File: src/rtl/sdram_fsm_pkg.sv
// Shared definitions for the SDRAM controller control path.
// Holds the 5-bit init/work state encodings (common with the timing block),
// the {ras_n,cas_n,we_n} command encodings, default geometry and the mode
// register value, plus helpers that map a destination state to its command.
package sdram_fsm_pkg;

    localparam int          ROW_W_DEF = 13;
    localparam int          COL_W_DEF = 9;
    localparam int          BA_W_DEF  = 2;
    localparam int          DQ_W_DEF  = 16;
    // CL=3, BL=8, sequential burst
    localparam logic [12:0] MODE_REG  = 13'h033;

    // {ras_n, cas_n, we_n}; cs_n is held low by the command register
    localparam logic [2:0] CMD_NOP = 3'b111;
    localparam logic [2:0] CMD_PRE = 3'b010;
    localparam logic [2:0] CMD_AR  = 3'b001;
    localparam logic [2:0] CMD_LMR = 3'b000;
    localparam logic [2:0] CMD_ACT = 3'b011;
    localparam logic [2:0] CMD_RD  = 3'b101;
    localparam logic [2:0] CMD_WR  = 3'b100;

    typedef enum logic [4:0] {
        I_POWON    = 5'd0,
        I_PRE_TRP  = 5'd1,
        I_AR0_TRFC = 5'd2,
        I_AR1_TRFC = 5'd3,
        I_MRS_TMRD = 5'd4,
        I_DONE     = 5'd5
    } init_state_e;

    typedef enum logic [4:0] {
        S_IDLE    = 5'd0,
        S_AR      = 5'd1,
        S_TRFC    = 5'd2,
        S_AR1     = 5'd3,
        S_TRFC1   = 5'd4,
        S_TRCD    = 5'd5,
        S_WR_DATA = 5'd6,
        S_TDAL    = 5'd7,
        S_CL      = 5'd8,
        S_RD_DATA = 5'd9,
        S_RWAIT   = 5'd10
    } work_state_e;

    // Command issued when the init FSM enters state s
    function automatic logic [2:0] init_cmd(input init_state_e s);
        logic [2:0] c;
        case (s)
            I_PRE_TRP:              c = CMD_PRE;
            I_AR0_TRFC, I_AR1_TRFC: c = CMD_AR;
            I_MRS_TMRD:             c = CMD_LMR;
            default:                c = CMD_NOP;
        endcase
        return c;
    endfunction

    // Command issued when the work FSM enters state s
    function automatic logic [2:0] work_cmd(input work_state_e s);
        logic [2:0] c;
        case (s)
            S_AR, S_AR1: c = CMD_AR;
            S_TRCD:      c = CMD_ACT;
            S_WR_DATA:   c = CMD_WR;
            S_CL:        c = CMD_RD;
            default:     c = CMD_NOP;
        endcase
        return c;
    endfunction

endpackage

File: src/rtl/sdram_fsm_if.sv
// User read/write handshake plus SDRAM pad bundle.
// slave  : the controller FSM (takes requests/write data, drives acks and pads)
// master : the user side / environment
interface sdram_fsm_if #(
    parameter int ROW_W = 13,
    parameter int COL_W = 9,
    parameter int BA_W  = 2,
    parameter int DQ_W  = 16
);
    logic                        sdram_wr_req;
    logic                        sdram_rd_req;
    logic [BA_W+ROW_W+COL_W-1:0] sys_addr;
    logic                        sdram_wr_ack;
    logic                        sdram_rd_ack;
    logic                        wr_data_rd;
    logic [DQ_W-1:0]             wr_data;
    logic                        sdram_cke;
    logic                        sdram_cs_n;
    logic                        sdram_ras_n;
    logic                        sdram_cas_n;
    logic                        sdram_we_n;
    logic [BA_W-1:0]             sdram_ba;
    logic [ROW_W-1:0]            sdram_addr;
    logic [DQ_W-1:0]             sdram_dq_out;
    logic                        sdram_dq_oe;

    modport slave (
        input  sdram_wr_req, sdram_rd_req, sys_addr, wr_data,
        output sdram_wr_ack, sdram_rd_ack, wr_data_rd,
        output sdram_cke, sdram_cs_n, sdram_ras_n, sdram_cas_n, sdram_we_n,
        output sdram_ba, sdram_addr, sdram_dq_out, sdram_dq_oe
    );

    modport master (
        output sdram_wr_req, sdram_rd_req, sys_addr, wr_data,
        input  sdram_wr_ack, sdram_rd_ack, wr_data_rd,
        input  sdram_cke, sdram_cs_n, sdram_ras_n, sdram_cas_n, sdram_we_n,
        input  sdram_ba, sdram_addr, sdram_dq_out, sdram_dq_oe
    );
endinterface

File: src/rtl/sdram_fsm_cmd_reg.sv
// Registered SDRAM command/bank/address decode.
// A command is loaded only on the edge where an FSM changes state, so it is
// present for exactly the first cycle of the destination state; NOP otherwise.
// Ports: clk, rst_n; init_cur/init_nxt, work_cur/work_nxt state pairs;
//        ba_src/row_src/col_src address source; cs_n/ras_n/cas_n/we_n, ba, addr pads.
module sdram_fsm_cmd_reg
    import sdram_fsm_pkg::*;
#(
    parameter int ROW_W = 13,
    parameter int COL_W = 9,
    parameter int BA_W  = 2
) (
    input  logic             clk,
    input  logic             rst_n,
    input  init_state_e      init_cur,
    input  init_state_e      init_nxt,
    input  work_state_e      work_cur,
    input  work_state_e      work_nxt,
    input  logic [BA_W-1:0]  ba_src,
    input  logic [ROW_W-1:0] row_src,
    input  logic [COL_W-1:0] col_src,
    output logic             cs_n,
    output logic             ras_n,
    output logic             cas_n,
    output logic             we_n,
    output logic [BA_W-1:0]  ba,
    output logic [ROW_W-1:0] addr
);

    logic [2:0]       cmd_s;
    logic [BA_W-1:0]  ba_s;
    logic [ROW_W-1:0] addr_s;

    // Decode command/address for the state about to be entered
    always_comb begin
        cmd_s  = CMD_NOP;
        ba_s   = '0;
        addr_s = '0;
        if (init_nxt != init_cur) begin
            cmd_s = init_cmd(init_nxt);
            if (init_nxt == I_PRE_TRP) begin
                addr_s[10] = 1'b1;              // precharge all banks
            end else if (init_nxt == I_MRS_TMRD) begin
                addr_s = ROW_W'(MODE_REG);
            end else begin
                addr_s = '0;
            end
        end else if (work_nxt != work_cur) begin
            cmd_s = work_cmd(work_nxt);
            case (work_nxt)
                S_TRCD: begin
                    ba_s   = ba_src;
                    addr_s = row_src;
                end
                S_WR_DATA, S_CL: begin
                    ba_s               = ba_src;
                    addr_s[10]         = 1'b1;   // auto-precharge
                    addr_s[COL_W-1:0]  = col_src;
                end
                default: begin
                    ba_s   = '0;
                    addr_s = '0;
                end
            endcase
        end else begin
            cmd_s = CMD_NOP;
        end
    end

    // Command pad registers
    always_ff @(posedge clk or negedge rst_n) begin
        if (!rst_n) begin
            cs_n  <= 1'b0;
            ras_n <= 1'b1;
            cas_n <= 1'b1;
            we_n  <= 1'b1;
            ba    <= '0;
            addr  <= '0;
        end else begin
            cs_n                 <= 1'b0;
            {ras_n, cas_n, we_n} <= cmd_s;
            ba                   <= ba_s;
            addr                 <= addr_s;
        end
    end

endmodule

File: src/rtl/sdram_fsm.sv
// SDRAM controller init + work state machines.
// Ports: clk, rst_n; done_200us and end_* timing flags, sdram_ref_req in;
//        sdram_ref_ack, init_state/work_state and their 1-clk delayed cur_* copies out;
//        bus (slave): user wr/rd handshake, write data and SDRAM pads.
module sdram_fsm
    import sdram_fsm_pkg::*;
#(
    parameter int ROW_W = ROW_W_DEF,
    parameter int COL_W = COL_W_DEF,
    parameter int BA_W  = BA_W_DEF,
    parameter int DQ_W  = DQ_W_DEF
) (
    input  logic        clk,
    input  logic        rst_n,
    input  logic        done_200us,
    input  logic        end_trp,
    input  logic        end_trfc,
    input  logic        end_tmrd,
    input  logic        end_trcd,
    input  logic        end_tcl,
    input  logic        end_tread,
    input  logic        end_twait,
    input  logic        end_twrite,
    input  logic        end_tdal,
    input  logic        sdram_ref_req,
    output logic        sdram_ref_ack,
    output logic [4:0]  init_state,
    output logic [4:0]  work_state,
    output logic [4:0]  cur_init_state,
    output logic [4:0]  cur_work_state,
    sdram_fsm_if.slave  bus
);

    localparam int AW = BA_W + ROW_W + COL_W;

    init_state_e      init_r, init_nxt_s;
    work_state_e      work_r, work_nxt_s;
    logic [4:0]       cur_init_r, cur_work_r;
    logic             op_wr_r;
    logic [BA_W-1:0]  ba_r, ba_src_s;
    logic [ROW_W-1:0] row_r, row_src_s;
    logic [COL_W-1:0] col_r, col_src_s;
    logic             ref_ack_r, wr_ack_r, rd_ack_r, dq_oe_r, cke_r;
    logic             idle_s, acc_ref_s, acc_wr_s, acc_rd_s;

    // Work FSM only arbitrates once init is complete; ref > wr > rd
    assign idle_s    = (work_r == S_IDLE) && (init_r == I_DONE);
    assign acc_ref_s = idle_s && sdram_ref_req;
    assign acc_wr_s  = idle_s && !sdram_ref_req && bus.sdram_wr_req;
    assign acc_rd_s  = idle_s && !sdram_ref_req && !bus.sdram_wr_req && bus.sdram_rd_req;

    // Init FSM next state
    always_comb begin
        init_nxt_s = init_r;
        case (init_r)
            I_POWON:    if (done_200us) init_nxt_s = I_PRE_TRP;  else init_nxt_s = I_POWON;
            I_PRE_TRP:  if (end_trp)    init_nxt_s = I_AR0_TRFC; else init_nxt_s = I_PRE_TRP;
            I_AR0_TRFC: if (end_trfc)   init_nxt_s = I_AR1_TRFC; else init_nxt_s = I_AR0_TRFC;
            I_AR1_TRFC: if (end_trfc)   init_nxt_s = I_MRS_TMRD; else init_nxt_s = I_AR1_TRFC;
            I_MRS_TMRD: if (end_tmrd)   init_nxt_s = I_DONE;     else init_nxt_s = I_MRS_TMRD;
            I_DONE:     init_nxt_s = I_DONE;
            default:    init_nxt_s = I_POWON;
        endcase
    end

    // Work FSM next state
    always_comb begin
        work_nxt_s = work_r;
        case (work_r)
            S_IDLE: begin
                if (acc_ref_s)                 work_nxt_s = S_AR;
                else if (acc_wr_s || acc_rd_s) work_nxt_s = S_TRCD;
                else                           work_nxt_s = S_IDLE;
            end
            S_AR:      work_nxt_s = S_TRFC;
            S_TRFC:    if (end_trfc)   work_nxt_s = S_AR1;     else work_nxt_s = S_TRFC;
            S_AR1:     work_nxt_s = S_TRFC1;
            S_TRFC1:   if (end_trfc)   work_nxt_s = S_IDLE;    else work_nxt_s = S_TRFC1;
            S_TRCD: begin
                if (end_trcd) work_nxt_s = op_wr_r ? S_WR_DATA : S_CL;
                else          work_nxt_s = S_TRCD;
            end
            S_WR_DATA: if (end_twrite) work_nxt_s = S_TDAL;    else work_nxt_s = S_WR_DATA;
            S_TDAL:    if (end_tdal)   work_nxt_s = S_IDLE;    else work_nxt_s = S_TDAL;
            S_CL:      if (end_tcl)    work_nxt_s = S_RD_DATA; else work_nxt_s = S_CL;
            S_RD_DATA: if (end_tread)  work_nxt_s = S_RWAIT;   else work_nxt_s = S_RD_DATA;
            S_RWAIT:   if (end_twait)  work_nxt_s = S_IDLE;    else work_nxt_s = S_RWAIT;
            default:   work_nxt_s = S_IDLE;
        endcase
    end

    // ACTIVE is issued on the accept edge, before the latch holds the address
    always_comb begin
        if (work_r == S_IDLE) begin
            ba_src_s  = bus.sys_addr[AW-1 -: BA_W];
            row_src_s = bus.sys_addr[ROW_W+COL_W-1 -: ROW_W];
            col_src_s = bus.sys_addr[COL_W-1:0];
        end else begin
            ba_src_s  = ba_r;
            row_src_s = row_r;
            col_src_s = col_r;
        end
    end

    // State registers, request latch and handshake/strobe registers
    always_ff @(posedge clk or negedge rst_n) begin
        if (!rst_n) begin
            init_r     <= I_POWON;
            work_r     <= S_IDLE;
            cur_init_r <= 5'd0;
            cur_work_r <= 5'd0;
            op_wr_r    <= 1'b0;
            ba_r       <= '0;
            row_r      <= '0;
            col_r      <= '0;
            ref_ack_r  <= 1'b0;
            wr_ack_r   <= 1'b0;
            rd_ack_r   <= 1'b0;
            dq_oe_r    <= 1'b0;
            cke_r      <= 1'b1;
        end else begin
            init_r     <= init_nxt_s;
            work_r     <= work_nxt_s;
            cur_init_r <= init_r;
            cur_work_r <= work_r;
            if (acc_wr_s || acc_rd_s) begin
                op_wr_r <= acc_wr_s;
                ba_r    <= ba_src_s;
                row_r   <= row_src_s;
                col_r   <= col_src_s;
            end
            ref_ack_r  <= acc_ref_s;
            wr_ack_r   <= acc_wr_s;
            rd_ack_r   <= acc_rd_s;
            dq_oe_r    <= (work_nxt_s == S_WR_DATA);
            cke_r      <= 1'b1;
        end
    end

    sdram_fsm_cmd_reg #(
        .ROW_W (ROW_W),
        .COL_W (COL_W),
        .BA_W  (BA_W)
    ) u_cmd_reg (
        .clk      (clk),
        .rst_n    (rst_n),
        .init_cur (init_r),
        .init_nxt (init_nxt_s),
        .work_cur (work_r),
        .work_nxt (work_nxt_s),
        .ba_src   (ba_src_s),
        .row_src  (row_src_s),
        .col_src  (col_src_s),
        .cs_n     (bus.sdram_cs_n),
        .ras_n    (bus.sdram_ras_n),
        .cas_n    (bus.sdram_cas_n),
        .we_n     (bus.sdram_we_n),
        .ba       (bus.sdram_ba),
        .addr     (bus.sdram_addr)
    );

    assign init_state       = init_r;
    assign work_state       = work_r;
    assign cur_init_state   = cur_init_r;
    assign cur_work_state   = cur_work_r;
    assign sdram_ref_ack    = ref_ack_r;
    assign bus.sdram_wr_ack = wr_ack_r;
    assign bus.sdram_rd_ack = rd_ack_r;
    assign bus.wr_data_rd   = dq_oe_r;
    assign bus.sdram_dq_oe  = dq_oe_r;
    assign bus.sdram_cke    = cke_r;
    // FWFT source presents data in the strobe cycle, so pass it straight through
    assign bus.sdram_dq_out = dq_oe_r ? bus.wr_data : '0;

endmodule
File: src/flat_wrapper.sv
// flat-port wrapper written by rule: the top's interface ports become plain ports
module sdram_fsm_flat import sdram_fsm_pkg::*;
#(
    parameter int ROW_W = ROW_W_DEF,
    parameter int COL_W = COL_W_DEF,
    parameter int BA_W  = BA_W_DEF,
    parameter int DQ_W  = DQ_W_DEF
)
  (clk, rst_n, done_200us, end_trp, end_trfc, end_tmrd, end_trcd, end_tcl, end_tread, end_twait, end_twrite, end_tdal, sdram_ref_req, sdram_ref_ack, init_state, work_state, cur_init_state, cur_work_state, bus_sdram_wr_req, bus_sdram_rd_req, bus_sys_addr, bus_wr_data, bus_sdram_wr_ack, bus_sdram_rd_ack, bus_wr_data_rd, bus_sdram_cke, bus_sdram_cs_n, bus_sdram_ras_n, bus_sdram_cas_n, bus_sdram_we_n, bus_sdram_ba, bus_sdram_addr, bus_sdram_dq_out, bus_sdram_dq_oe);
  sdram_fsm_if #(.ROW_W(ROW_W), .COL_W(COL_W), .BA_W(BA_W), .DQ_W(DQ_W)) bus_i ();
  input  logic clk;
  input  logic rst_n;
  input  logic done_200us;
  input  logic end_trp;
  input  logic end_trfc;
  input  logic end_tmrd;
  input  logic end_trcd;
  input  logic end_tcl;
  input  logic end_tread;
  input  logic end_twait;
  input  logic end_twrite;
  input  logic end_tdal;
  input  logic sdram_ref_req;
  output logic sdram_ref_ack;
  output logic [4:0] init_state;
  output logic [4:0] work_state;
  output logic [4:0] cur_init_state;
  output logic [4:0] cur_work_state;
  input wire logic [$bits(bus_i.sdram_wr_req)-1:0] bus_sdram_wr_req;
  input wire logic [$bits(bus_i.sdram_rd_req)-1:0] bus_sdram_rd_req;
  input wire logic [$bits(bus_i.sys_addr)-1:0] bus_sys_addr;
  input wire logic [$bits(bus_i.wr_data)-1:0] bus_wr_data;
  output wire logic [$bits(bus_i.sdram_wr_ack)-1:0] bus_sdram_wr_ack;
  output wire logic [$bits(bus_i.sdram_rd_ack)-1:0] bus_sdram_rd_ack;
  output wire logic [$bits(bus_i.wr_data_rd)-1:0] bus_wr_data_rd;
  output wire logic [$bits(bus_i.sdram_cke)-1:0] bus_sdram_cke;
  output wire logic [$bits(bus_i.sdram_cs_n)-1:0] bus_sdram_cs_n;
  output wire logic [$bits(bus_i.sdram_ras_n)-1:0] bus_sdram_ras_n;
  output wire logic [$bits(bus_i.sdram_cas_n)-1:0] bus_sdram_cas_n;
  output wire logic [$bits(bus_i.sdram_we_n)-1:0] bus_sdram_we_n;
  output wire logic [$bits(bus_i.sdram_ba)-1:0] bus_sdram_ba;
  output wire logic [$bits(bus_i.sdram_addr)-1:0] bus_sdram_addr;
  output wire logic [$bits(bus_i.sdram_dq_out)-1:0] bus_sdram_dq_out;
  output wire logic [$bits(bus_i.sdram_dq_oe)-1:0] bus_sdram_dq_oe;
  assign bus_i.sdram_wr_req = bus_sdram_wr_req;
  assign bus_i.sdram_rd_req = bus_sdram_rd_req;
  assign bus_i.sys_addr = bus_sys_addr;
  assign bus_i.wr_data = bus_wr_data;
  assign bus_sdram_wr_ack = bus_i.sdram_wr_ack;
  assign bus_sdram_rd_ack = bus_i.sdram_rd_ack;
  assign bus_wr_data_rd = bus_i.wr_data_rd;
  assign bus_sdram_cke = bus_i.sdram_cke;
  assign bus_sdram_cs_n = bus_i.sdram_cs_n;
  assign bus_sdram_ras_n = bus_i.sdram_ras_n;
  assign bus_sdram_cas_n = bus_i.sdram_cas_n;
  assign bus_sdram_we_n = bus_i.sdram_we_n;
  assign bus_sdram_ba = bus_i.sdram_ba;
  assign bus_sdram_addr = bus_i.sdram_addr;
  assign bus_sdram_dq_out = bus_i.sdram_dq_out;
  assign bus_sdram_dq_oe = bus_i.sdram_dq_oe;
  sdram_fsm #(.ROW_W(ROW_W), .COL_W(COL_W), .BA_W(BA_W), .DQ_W(DQ_W)) u_core (.clk(clk), .rst_n(rst_n), .done_200us(done_200us), .end_trp(end_trp), .end_trfc(end_trfc), .end_tmrd(end_tmrd), .end_trcd(end_trcd), .end_tcl(end_tcl), .end_tread(end_tread), .end_twait(end_twait), .end_twrite(end_twrite), .end_tdal(end_tdal), .sdram_ref_req(sdram_ref_req), .sdram_ref_ack(sdram_ref_ack), .init_state(init_state), .work_state(work_state), .cur_init_state(cur_init_state), .cur_work_state(cur_work_state), .bus(bus_i));
endmodule
File: config.mk
export PLATFORM = ihp-sg13g2
export DESIGN_NAME = sdram_fsm_flat
export DESIGN_NICKNAME = d
export VERILOG_FILES = /design/src/rtl/sdram_fsm_pkg.sv /design/src/rtl/sdram_fsm_if.sv /design/src/rtl/sdram_fsm_cmd_reg.sv /design/src/rtl/sdram_fsm.sv /design/src/flat_wrapper.sv
export SDC_FILE = /design/constraint.sdc
export NUM_CORES = 1
export LEC_CHECK = 0
export BUFFER_PORTS_ARGS = -buffer_cell sg13g2_buf_2
export CAP_MARGIN = 20
export CORE_MARGIN = 30
export CORE_UTILIZATION = 47
export DETAILED_ROUTE_END_ITERATION = 8
export PLACE_DENSITY = 0.8
export SYNTH_ARGS = -nofsm -noshare
export SYNTH_HDL_FRONTEND = slang
export SYNTH_HIERARCHICAL = 1
export SYNTH_SLANG_ARGS = --single-unit
File: constraint.sdc
create_clock -name clk -period 2.1 [get_ports clk]
set_clock_uncertainty 0.15 [all_clocks]
set_input_delay 0.21 -clock clk [delete_from_list [all_inputs] [get_ports clk]]
set_output_delay 0.21 -clock clk [all_outputs]
set_load 0.02 [all_outputs]
==> flow_metrics.tcl, run 1 <==
set metrics [dict create \
    core_um2 12000 \
    post-dp-hpwl_um 11100 \
    num_rows 29 \
    maxCapViolations 0 \
    nets 516 \
    crit_path_end_kind "register" \
    die_x_um 170 \
    cts_buffers 17 \
    path_cells "buf_1, nor2b_2, and2_1, a22oi_1, nand2_1, buf_1, nor2b_1, a22oi_1, nor3_2, buf_1, a22oi_1, o21ai_1" \
    cts_max_path_buffers 2 \
    grt_pass1_vias 2703 \
    dr.pass1.iters 4 \
    root_buffer "buf_4" \
    critical_path_required_ps 2150 \
    leakagePower_uw 0.341 \
    synth_top_area_cell "dfrbpq_1" \
    finalCriticalPeriod_ps 1970 \
    layout_commonest_cell "buf_2" \
    grt_max_degree 17 \
    yosysWarningCount 5 \
    io_buffers 107 \
    start_util 0.474 \
    outcome "finished with violations" \
    netlist_area_um2 5690 \
    yosysTopAreaCellShare 0.526 \
    synth_cell_types 31 \
    rsz0062_at_grt "no" \
    startpoint_type "register" \
    tap_cells 0 \
    h-tree-depth 4 \
    netlist_instances 294 \
    worstPathMaxFanout 7 \
    dr_total_vias 2571 \
    synth.area.top_cells "dfrbpq_1, mux2_1, and2_1, o21ai_1, a22oi_1" \
    violations "fanout limit" \
    insertion_delay_ps 330 \
    finalMaxSlewViolations 0 \
    avgSynthCellArea_um2 19.3 \
    critPathSlowestCell "dfrbpq_1" \
    path_clk_slew_ps 30 \
    grt_first_pass_wirelength_um 19800 \
    wl_per_cell_um 29.3 \
    place.gp.congestion 0.510 \
    antennaDiodeCount 0 \
    relSlewSlack 0.906 \
    clock-sinks 61 \
    drtIter0Drc 139 \
    fp.dieH_um 170 \
    metal4WireLength_um 194 \
    io_pins 116 \
    routed_via_density 5.56 \
    cp_data_arrival_time_ps 2020 \
    cp_slowest_stage_delay_ps 250 \
    die_area_um2 28900 \
    crit_buf_inv 3 \
    syn_to_final_growth_pct 29.2 \
    grt_overflow_total 0 \
    grtUsageTotal 0.0643 \
    ir_drop_uv 6990 \
    fmax_mhz 507 \
    final_cell_mix "buf_2, dfrbpq_1, mux2_1" \
    critical-path-top-delay-family "simple AND/OR/NAND/NOR gates" \
    min_period_over_period 0.939 \
    postRouteAntennaNets 0 \
    tightestPinTransition_ps 235 \
    powerDensity_nw_per_um2 621 \
    dr_wl_metal3_um 5370 \
    yosysSeqAreaShare 0.526 \
    routed_wl_um 13500 \
    fanout_violations 1 \
    drive_gt1_frac 0.299 \
    crit_type "register to register" \
    drcViolationCount 0 \
    ys_seq_elements 61 \
    cts_tree "built" \
    setup_viol 0 \
    wl_metal2_um 7960 \
    hold_violations 0 \
    hold_class "input pin to register" \
    antenna_found_initial 0 \
    totalPowerFinal_uw 4560 \
    finalSetupTns_ps 0 \
]
[registers in the layout, summed over array words and instances (netlist names)]
| name | flops |
|---|---|
| u_core/row_r | 13 |
| u_core/work_state | 4 |
| u_core/cur_work_state | 4 |
| u_core/u_cmd_reg/ba | 2 |
| u_core/bus.sdram_rd_ack | 1 |
| u_core/bus.sdram_dq_oe | 1 |
| u_core/u_cmd_reg/we_n | 1 |
| u_core/col_r | 9 |
| u_core/sdram_ref_ack | 1 |
| u_core/u_cmd_reg/cas_n | 1 |
| u_core/u_cmd_reg/addr | 13 |
| u_core/init_state | 3 |
| u_core/u_cmd_reg/ras_n | 1 |
| u_core/bus.sdram_wr_ack | 1 |
| u_core/ba_r | 2 |
| u_core/op_wr_r | 1 |
| u_core/cur_init_state | 3 |
[final timing paths]
path,start,endpoint,slack [ps],cells past startpoint
worst min-delay path,bus_sys_addr[23],u_core/u_cmd_reg/ba[1]$_DFF_PN0_,30,4
worst min register to register,u_core/work_state[0]$_DFF_PN0_,u_core/cur_work_state[0]$_DFF_PN0_,130,0
worst max-delay path,u_core/work_state[2]$_DFF_PN0_,u_core/u_cmd_reg/addr[5]$_DFF_PN0_,130,12
worst max register to register,u_core/work_state[2]$_DFF_PN0_,u_core/u_cmd_reg/addr[5]$_DFF_PN0_,130,12
min in group asynchronous,rst_n,u_core/u_cmd_reg/addr[8]$_DFF_PN0_,290,2
max in group asynchronous,rst_n,u_core/u_cmd_reg/ras_n$_DFF_PN1_,950,4
[stage by stage]
step | worst slack [ps] | util | cells | cell area, um^2 | hold slack [ps]
after floorplan | 1.02 | - | 313 | 5840 | 116
after global routing | 3.93 | 0.612 | 462 | 7350 | 13.2
after global placement | 169 | 0.570 | 435 | 6830 | 123
final | 127 | 0.612 | 462 | 7350 | 25.9
after CTS | 64.6 | 0.611 | 460 | 7320 | 14.6
after detailed placement | 68.6 | 0.570 | 435 | 6830 | 128
[cell usage after synthesis]
| master | number |
|---|---|
| buf_4 | 5 |
| a21oi_1 | 6 |
| nor3_1 | 4 |
| nand2_1 | 7 |
| nand2b_1 | 8 |
| buf_2 | 3 |
| nor2b_1 | 7 |
| and4_1 | 3 |
| a221oi_1 | 2 |
| or3_1 | 1 |
| nand3b_1 | 1 |
| buf_1 | 13 |
| inv_1 | 17 |
| nor4_2 | 1 |
| a21o_1 | 5 |
| dfrbpq_1 | 61 |
| a22oi_1 | 13 |
| o21ai_1 | 16 |
| mux2_1 | 49 |
| nor2_1 | 18 |
| tiehi | 1 |
| xnor2_1 | 5 |
| nand3_1 | 5 |
| xor2_1 | 6 |
| tielo | 2 |
| nand4_1 | 1 |
| and2_1 | 18 |
| buf_16 | 1 |
| nor3_2 | 7 |
| or4_1 | 2 |
| or2_1 | 6 |
[routing by layer]
metal   vias up  GRT usage  part of all wire
Metal3       42     0.0929              0.40
Metal1     1363          -                 -
Metal4        0          0             0.014
Metal5        -          0                 0
Metal2     1166      0.173              0.59
[tightest hold or removal path, cell delays in order]
cell	delay [ps]
buf_2	60
mux2_1	120
inv_1	40
nor3_2	40
[logic make-up (layout without fill, tap and decap cells)]
logic type / count (synthesis) / count (layout) / synth area share
XOR/XNOR: 11 / 11 / 0.0281
AO/OA/AOI/OAI: 42 / 42 / 0.0762
flip-flops: 61 / 61 / 0.526
AND/OR/NAND/NOR: 89 / 89 / 0.152
other: 3 / 22 / 0.00383
multiplexers: 49 / 49 / 0.156
buffers and inverters: 39 / 188 / 0.0584
[where the power goes]
| part | internal [uW] | switching [uW] |
|---|---|---|
| registers | 2030 | 127 |
| logic | 705 | 803 |
| clock network | 577 | 322 |
| total | 3310 | 1250 |
[layout make-up]
type | count | area (um^2)
Sequential cell | 61 | 2990
Clock buffer | 17 | 392
Multi-Input combinational cell | 191 | 2350
Timing Repair Buffer | 151 | 1350
Clock inverter | 3 | 16.3
Tie cell | 22 | 160
Fill cell | 615 | 4650
Inverter | 17 | 92.5
[repair_timing]
| item | 4_1_cts | 5_1_grt |
|---|---|---|
| hold buffers | 5 | 0 |
| setup buffers | 0 | 2 |
| hold endpoints to repair | 5 | 0 |
| gates resized for setup | 0 | 2 |
| endpoints found under the setup margin | 0 | 17 |
No activity file was read; power rests on OpenSTA's default activity.
==> run 2: changes to the inputs <==
- CORE_ASPECT_RATIO: default -> 1.25
==> run 2 against run 1 <==
The run still ends with fanout limit unresolved. Clock power shrank 1%. Final area grew 0.20%. Non-clock buffer count grew 1. Combinational power is essentially flat. Register-to-register slack gained 20 ps. First-iteration DRC count shrank 9.4%. Sequential power is essentially flat. Worst setup slack gained 25 ps. Routed wire length shrank 2.1%. Final cell count grew 0.22%.
==> flow_metrics.tcl, run 2 (same netlist as run 1, synthesis figures left out) <==
set metrics [dict create \
    wl_per_cell_um 28.6 \
    setup_viol 0 \
    grt_max_degree 17 \
    die_x_um 158 \
    drcViolationCount 0 \
    critical_path_required_ps 2150 \
    syn_to_final_growth_pct 29.5 \
    grt_overflow_total 0 \
    tap_cells 0 \
    leakagePower_uw 0.333 \
    violations "fanout limit" \
    cp_data_arrival_time_ps 2000 \
    hold_violations 0 \
    place_inst 436 \
    core_um2 11800 \
    drive_gt1_frac 0.302 \
    grt_first_pass_wirelength_um 19600 \
    root_buffer "buf_4" \
    top_regs "u_core/row_r: 13 flops, u_core/u_cmd_reg/addr: 13 flops, u_core/col_r: 9 flops" \
    grtUsageTotal 0.0639 \
    post-dp-hpwl_um 11100 \
    tightestPinTransition_ps 252 \
    crit_path_end_kind "register" \
    outcome "finished with violations" \
    startpoint "u_core/work_state[1]$_DFF_PN0_" \
    drtIter0Drc 126 \
    rsz0062_at_grt "no" \
    routed_via_density 5.63 \
    worstPathMaxFanout 8 \
    fp.dieH_um 183 \
    worst-r2r-setup-slack_ps 150 \
    final_cells 463 \
    crit_type "register to register" \
    hold_class "input pin to register" \
    final_cell_mix "buf_2, dfrbpq_1, mux2_1" \
    io_buffers 107 \
    postRouteAntennaNets 0 \
    finalCriticalPeriod_ps 1950 \
    die_area_um2 29000 \
    fanout_violations 1 \
    layout_commonest_cell "buf_2" \
    clock-sinks 61 \
    finalMaxSlewViolations 0 \
    ir_drop_uv 6890 \
    cts_buffers 17 \
    path_clk_slew_ps 30 \
    place.gp.congestion 0.530 \
    powerDensity_nw_per_um2 618 \
    min_period_over_period 0.928 \
    finalSetupTns_ps 0 \
    cts_tree "built" \
    grt_pass1_vias 2697 \
    h-tree-depth 4 \
    antenna_found_initial 0 \
    relSlewSlack 0.900 \
    antennaDiodeCount 0 \
    num_rows 32 \
    startpoint_type "register" \
    start_util 0.480 \
    min_from "bus_sys_addr[22]" \
    nets 517 \
    fmax_mhz 513 \
    dr.pass1.iters 4 \
    cts_max_path_buffers 2 \
    io_pins 116 \
    routed_wl_um 13200 \
    dr_total_vias 2607 \
    maxCapViolations 0 \
    insertion_delay_ps 330 \
    reg2reg_from "u_core/work_state[1]$_DFF_PN0_" \
]
## run 2: changes by cell type in the layout (fill, tap and decap cells not counted)
cell,previous run,this run
dfrbpq_2,1,0
buf_2,110,113
nor2b_1,6,7
buf_1,35,32
buf_4,2,3
nor2b_2,1,0
dfrbpq_1,60,61
## run 2: repair_timing
action / CTS / global route
resized for setup: 0 / 3
endpoints found under the setup margin: 0 / 18
setup buffers: 0 / 2
hold buffers: 5 / 0
endpoints found under the hold margin: 5 / 0
## run 2: cell type report
type / instances / area [um^2]
clock buffers: 17 / 392
clock inverters: 3 / 16.3
fillers: 585 / 4480
inverters: 17 / 92.5
multi-input cells: 191 / 2340
flip-flops and latches: 61 / 2990
tie cells: 22 / 160
repair buffers: 152 / 1370
## run 2: routing by layer
| metal | global-route usage | routed length, um | vias up |
|---|---|---|---|
| Metal2 | 0.182 | 8060 | 1188 |
| Metal1 | - | - | 1367 |
| Metal4 | 0 | 300 | 2 |
| Metal3 | 0.0835 | 4870 | 50 |
| Metal5 | 0 | 4 | - |
## run 2: worst max-delay path: stages (launching register included)
cell      delay [ps]
dfrbpq_1         230
nor4_2           170
buf_1            200
and4_1           200
a221oi_1          50
nand3_1           90
buf_1            160
and4_1           240
buf_2            160
a22oi_1           90
o21ai_1           80
## run 2: worst paths after layout
check	endpoint	cells past startpoint
worst max-delay path	u_core/u_cmd_reg/addr[5]$_DFF_PN0_	10
worst min-delay path	u_core/u_cmd_reg/ba[0]$_DFF_PN0_	4
worst max register to register	u_core/u_cmd_reg/addr[5]$_DFF_PN0_	10
worst min register to register	u_core/cur_init_state[2]$_DFF_PN0_	0
max in group asynchronous	u_core/work_state[3]$_DFF_PN0_	4
min in group asynchronous	u_core/col_r[6]$_DFFE_PN0P_	2
## run 2: report_power, final
part / internal (uW) / total, uW / switching (uW)
Clock: 576 / 891 / 314
Sequential: 2030 / 2140 / 115
Combinational: 710 / 1510 / 804
## run 2: per-stage QoR
stage	setup slack [ps]	power [uW]	instance area (um^2)	util	hold WS [ps]
finish	152	4550	7360	0.621	23.4
detailed placement	96.6	3650	6840	0.578	102
global placement	189	3610	6840	0.578	102
CTS	86.3	4560	7330	0.619	8.97
floorplan	1.02	3230	5840	-	116
global route	14.4	4780	7360	0.621	14.0
==> run 3: changes to the inputs <==
- CORE_UTILIZATION: 47 -> 56
- PLACE_DENSITY: 0.8 -> 0.89
- SLEW_MARGIN: default -> 10
- clock period: 2.1 -> 2.4 ns (I/O delays scaled with it)
==> run 3 against run 2 <==
The run still ends with fanout limit unresolved. Critical path depth rose by 1. Die area decreased by 11%. Final cell count shrank 1.7%. Critical endpoint is now u_core/u_cmd_reg/ba[0]$_DFF_PN0_. Clock-buffer cell count stayed put. Largest power group unchanged. Non-clock buffer count is 8 lower. First-iteration DRC count rose by 45%. Sequential cell count unchanged. Largest cell class unchanged. Worst setup slack improved by 81 ps. Maximum frequency shrank 10%. Total power fell by 13%. Global-route usage rose by 0.67 points. Worst hold slack better by 15 ps.
==> flow_metrics.tcl, run 3 (same netlist as run 1, synthesis figures left out) <==
set metrics [dict create \
    io_pins 116 \
    post-dp-hpwl_um 10900 \
    path_clk_slew_ps 30 \
    crit_buf_inv 2 \
    finalCriticalPeriod_ps 2170 \
    maxCapViolations 0 \
    fanout_violations 1 \
    num_rows 29 \
    path_cells "buf_1, nor2b_1, and2_1, a22oi_1, nand2_1, nor2b_1, a22oi_1, nor3_2, buf_1, nor2_1, nor3_2" \
    switchingPower_uw 1080 \
    crit_path_end_kind "register" \
    finalMaxSlewViolations 0 \
    post-cts-setup-buffers 0 \
    grt_overflow_total 0 \
    cts_buffers 17 \
    hold_depth 3 \
    ir_drop_uv 10400 \
    clock-sinks 61 \
    final_cells 455 \
    worstPathMaxFanout 8 \
    hold_violations 0 \
    final_util 0.739 \
    dr.pass1.iters 4 \
    startpoint_type "register" \
    h-tree-depth 4 \
    wl_per_cell_um 29.6 \
    cts_tree "built" \
    grt_pass1_vias 2628 \
    fp.dieH_um 173 \
    worst-path-stages 11 \
    drive_gt1_frac 0.295 \
    layout_commonest_cell "buf_2" \
    switching_share 0.273 \
    drcViolationCount 0 \
    leakagePower_uw 0.217 \
    critical-path-top-delay-family "simple AND/OR/NAND/NOR gates" \
    routed_wl_um 13500 \
    antennaDiodeCount 0 \
    place_inst 431 \
    grt_max_degree 17 \
    nets 509 \
    cp_slowest_stage_delay_ps 270 \
    comb_power_share 0.329 \
    violations "fanout limit" \
    tightestPinTransition_ps 361 \
    powerDensity_nw_per_um2 544 \
    routed_via_density 5.83 \
    critical_path_required_ps 2450 \
    start_util 0.578 \
    outcome "finished with violations" \
    io_buffers 107 \
    nFillCells 420 \
    dr_total_vias 2651 \
    syn_to_final_growth_pct 27.9 \
    pwr-share-clk 0.197 \
    grt_first_pass_wirelength_um 19200 \
    top_regs "u_core/row_r: 13 flops, u_core/u_cmd_reg/addr: 13 flops, u_core/col_r: 9 flops" \
    fmax_mhz 462 \
    final_cell_mix "buf_2, dfrbpq_1, mux2_1" \
    cts_resized 0 \
    cts_hold_buf 4 \
    antenna_found_initial 0 \
    root_buffer "buf_4" \
    cp_data_arrival_time_ps 2210 \
    critPathSlowestCell "nor3_2" \
    cts_max_path_buffers 2 \
    die_x_um 150 \
    relSlewSlack 0.856 \
    whs_ps 38.8 \
    worstRegToRegCells 11 \
    totalPowerFinal_uw 3950 \
    die_area_um2 25900 \
    core_um2 9840 \
    min_period_over_period 0.903 \
    hold_class "input pin to register" \
    postRouteAntennaNets 0 \
    place.gp.congestion 0.617 \
    rsz0062_at_grt "no" \
    p_seq_frac 0.474 \
    grtUsageTotal 0.0706 \
    drtIter0Drc 183 \
    setup_viol 0 \
    finalSetupTns_ps 0 \
    insertion_delay_ps 330 \
    p_int_uw 2870 \
    tap_cells 0 \
    crit_type "register to register" \
]
[run 3: cell types whose count changed in the layout (fill, tap and decap cells not counted), sizes merged]
cell	delta
buf	-7
dlygate4sd3	-1
[run 3: layout make-up]
| type | count | area [um^2] | area share |
|---|---|---|---|
| flip-flops and latches | 61 | 2990 | 0.411 |
| multi-input cells | 191 | 2340 | 0.322 |
| repair buffers | 144 | 1280 | 0.176 |
| clock buffers | 17 | 392 | 0.0539 |
| tie cells | 22 | 160 | 0.0220 |
| inverters | 17 | 92.5 | 0.0127 |
| clock inverters | 3 | 16.3 | 0.00225 |
[run 3: path summary, 6_finish.rpt]
| check | from | endpoint | slack [ps] |
|---|---|---|---|
| min in group asynchronous | rst_n | u_core/op_wr_r$_DFFE_PN0P_ | 370 |
| max in group asynchronous | rst_n | u_core/u_cmd_reg/addr[12]$_DFF_PN0_ | 1110 |
| setup / recovery | u_core/work_state[2]$_DFF_PN0_ | u_core/u_cmd_reg/ba[0]$_DFF_PN0_ | 230 |
| hold reg to reg | u_core/init_state[0]$_DFF_PN0_ | u_core/cur_init_state[0]$_DFF_PN0_ | 100 |
| hold / removal | bus_sdram_rd_req | u_core/op_wr_r$_DFFE_PN0P_ | 40 |
| setup reg to reg | u_core/work_state[2]$_DFF_PN0_ | u_core/u_cmd_reg/ba[0]$_DFF_PN0_ | 230 |
[run 3: routing by layer]
metal | routed length [um] | vias to the layer above | global-route usage
Metal1 | - | 1350 | -
Metal2 | 7410 | 1209 | 0.195
Metal3 | 5520 | 92 | 0.0982
Metal4 | 547 | 0 | 0
Metal5 | 0 | - | 0
[run 3: tightest hold or removal path, stage by stage]
cell     delay, ps
buf_2           70
nand2_1         50
a21o_1         100
[run 3: power by group through the flow]
stage / Combinational, uW / Sequential [uW] / Clock (uW)
2_1_floorplan: 876 / 1930 / 0
3_3_place_gp: 1250 / 1870 / 0
3_5_place_dp: 1280 / 1880 / 0
4_1_cts: 1310 / 1870 / 795
5_1_grt: 1410 / 1890 / 833
6_report: 1300 / 1870 / 780
[run 3: metrics by stage]
step	setup WS (ps)	instance area (um^2)
4_1_cts	216	7270
3_3_place_gp	375	6800
5_1_grt	32.4	7270
3_5_place_dp	269	6800
2_1_floorplan	284	5820
6_report	234	7270
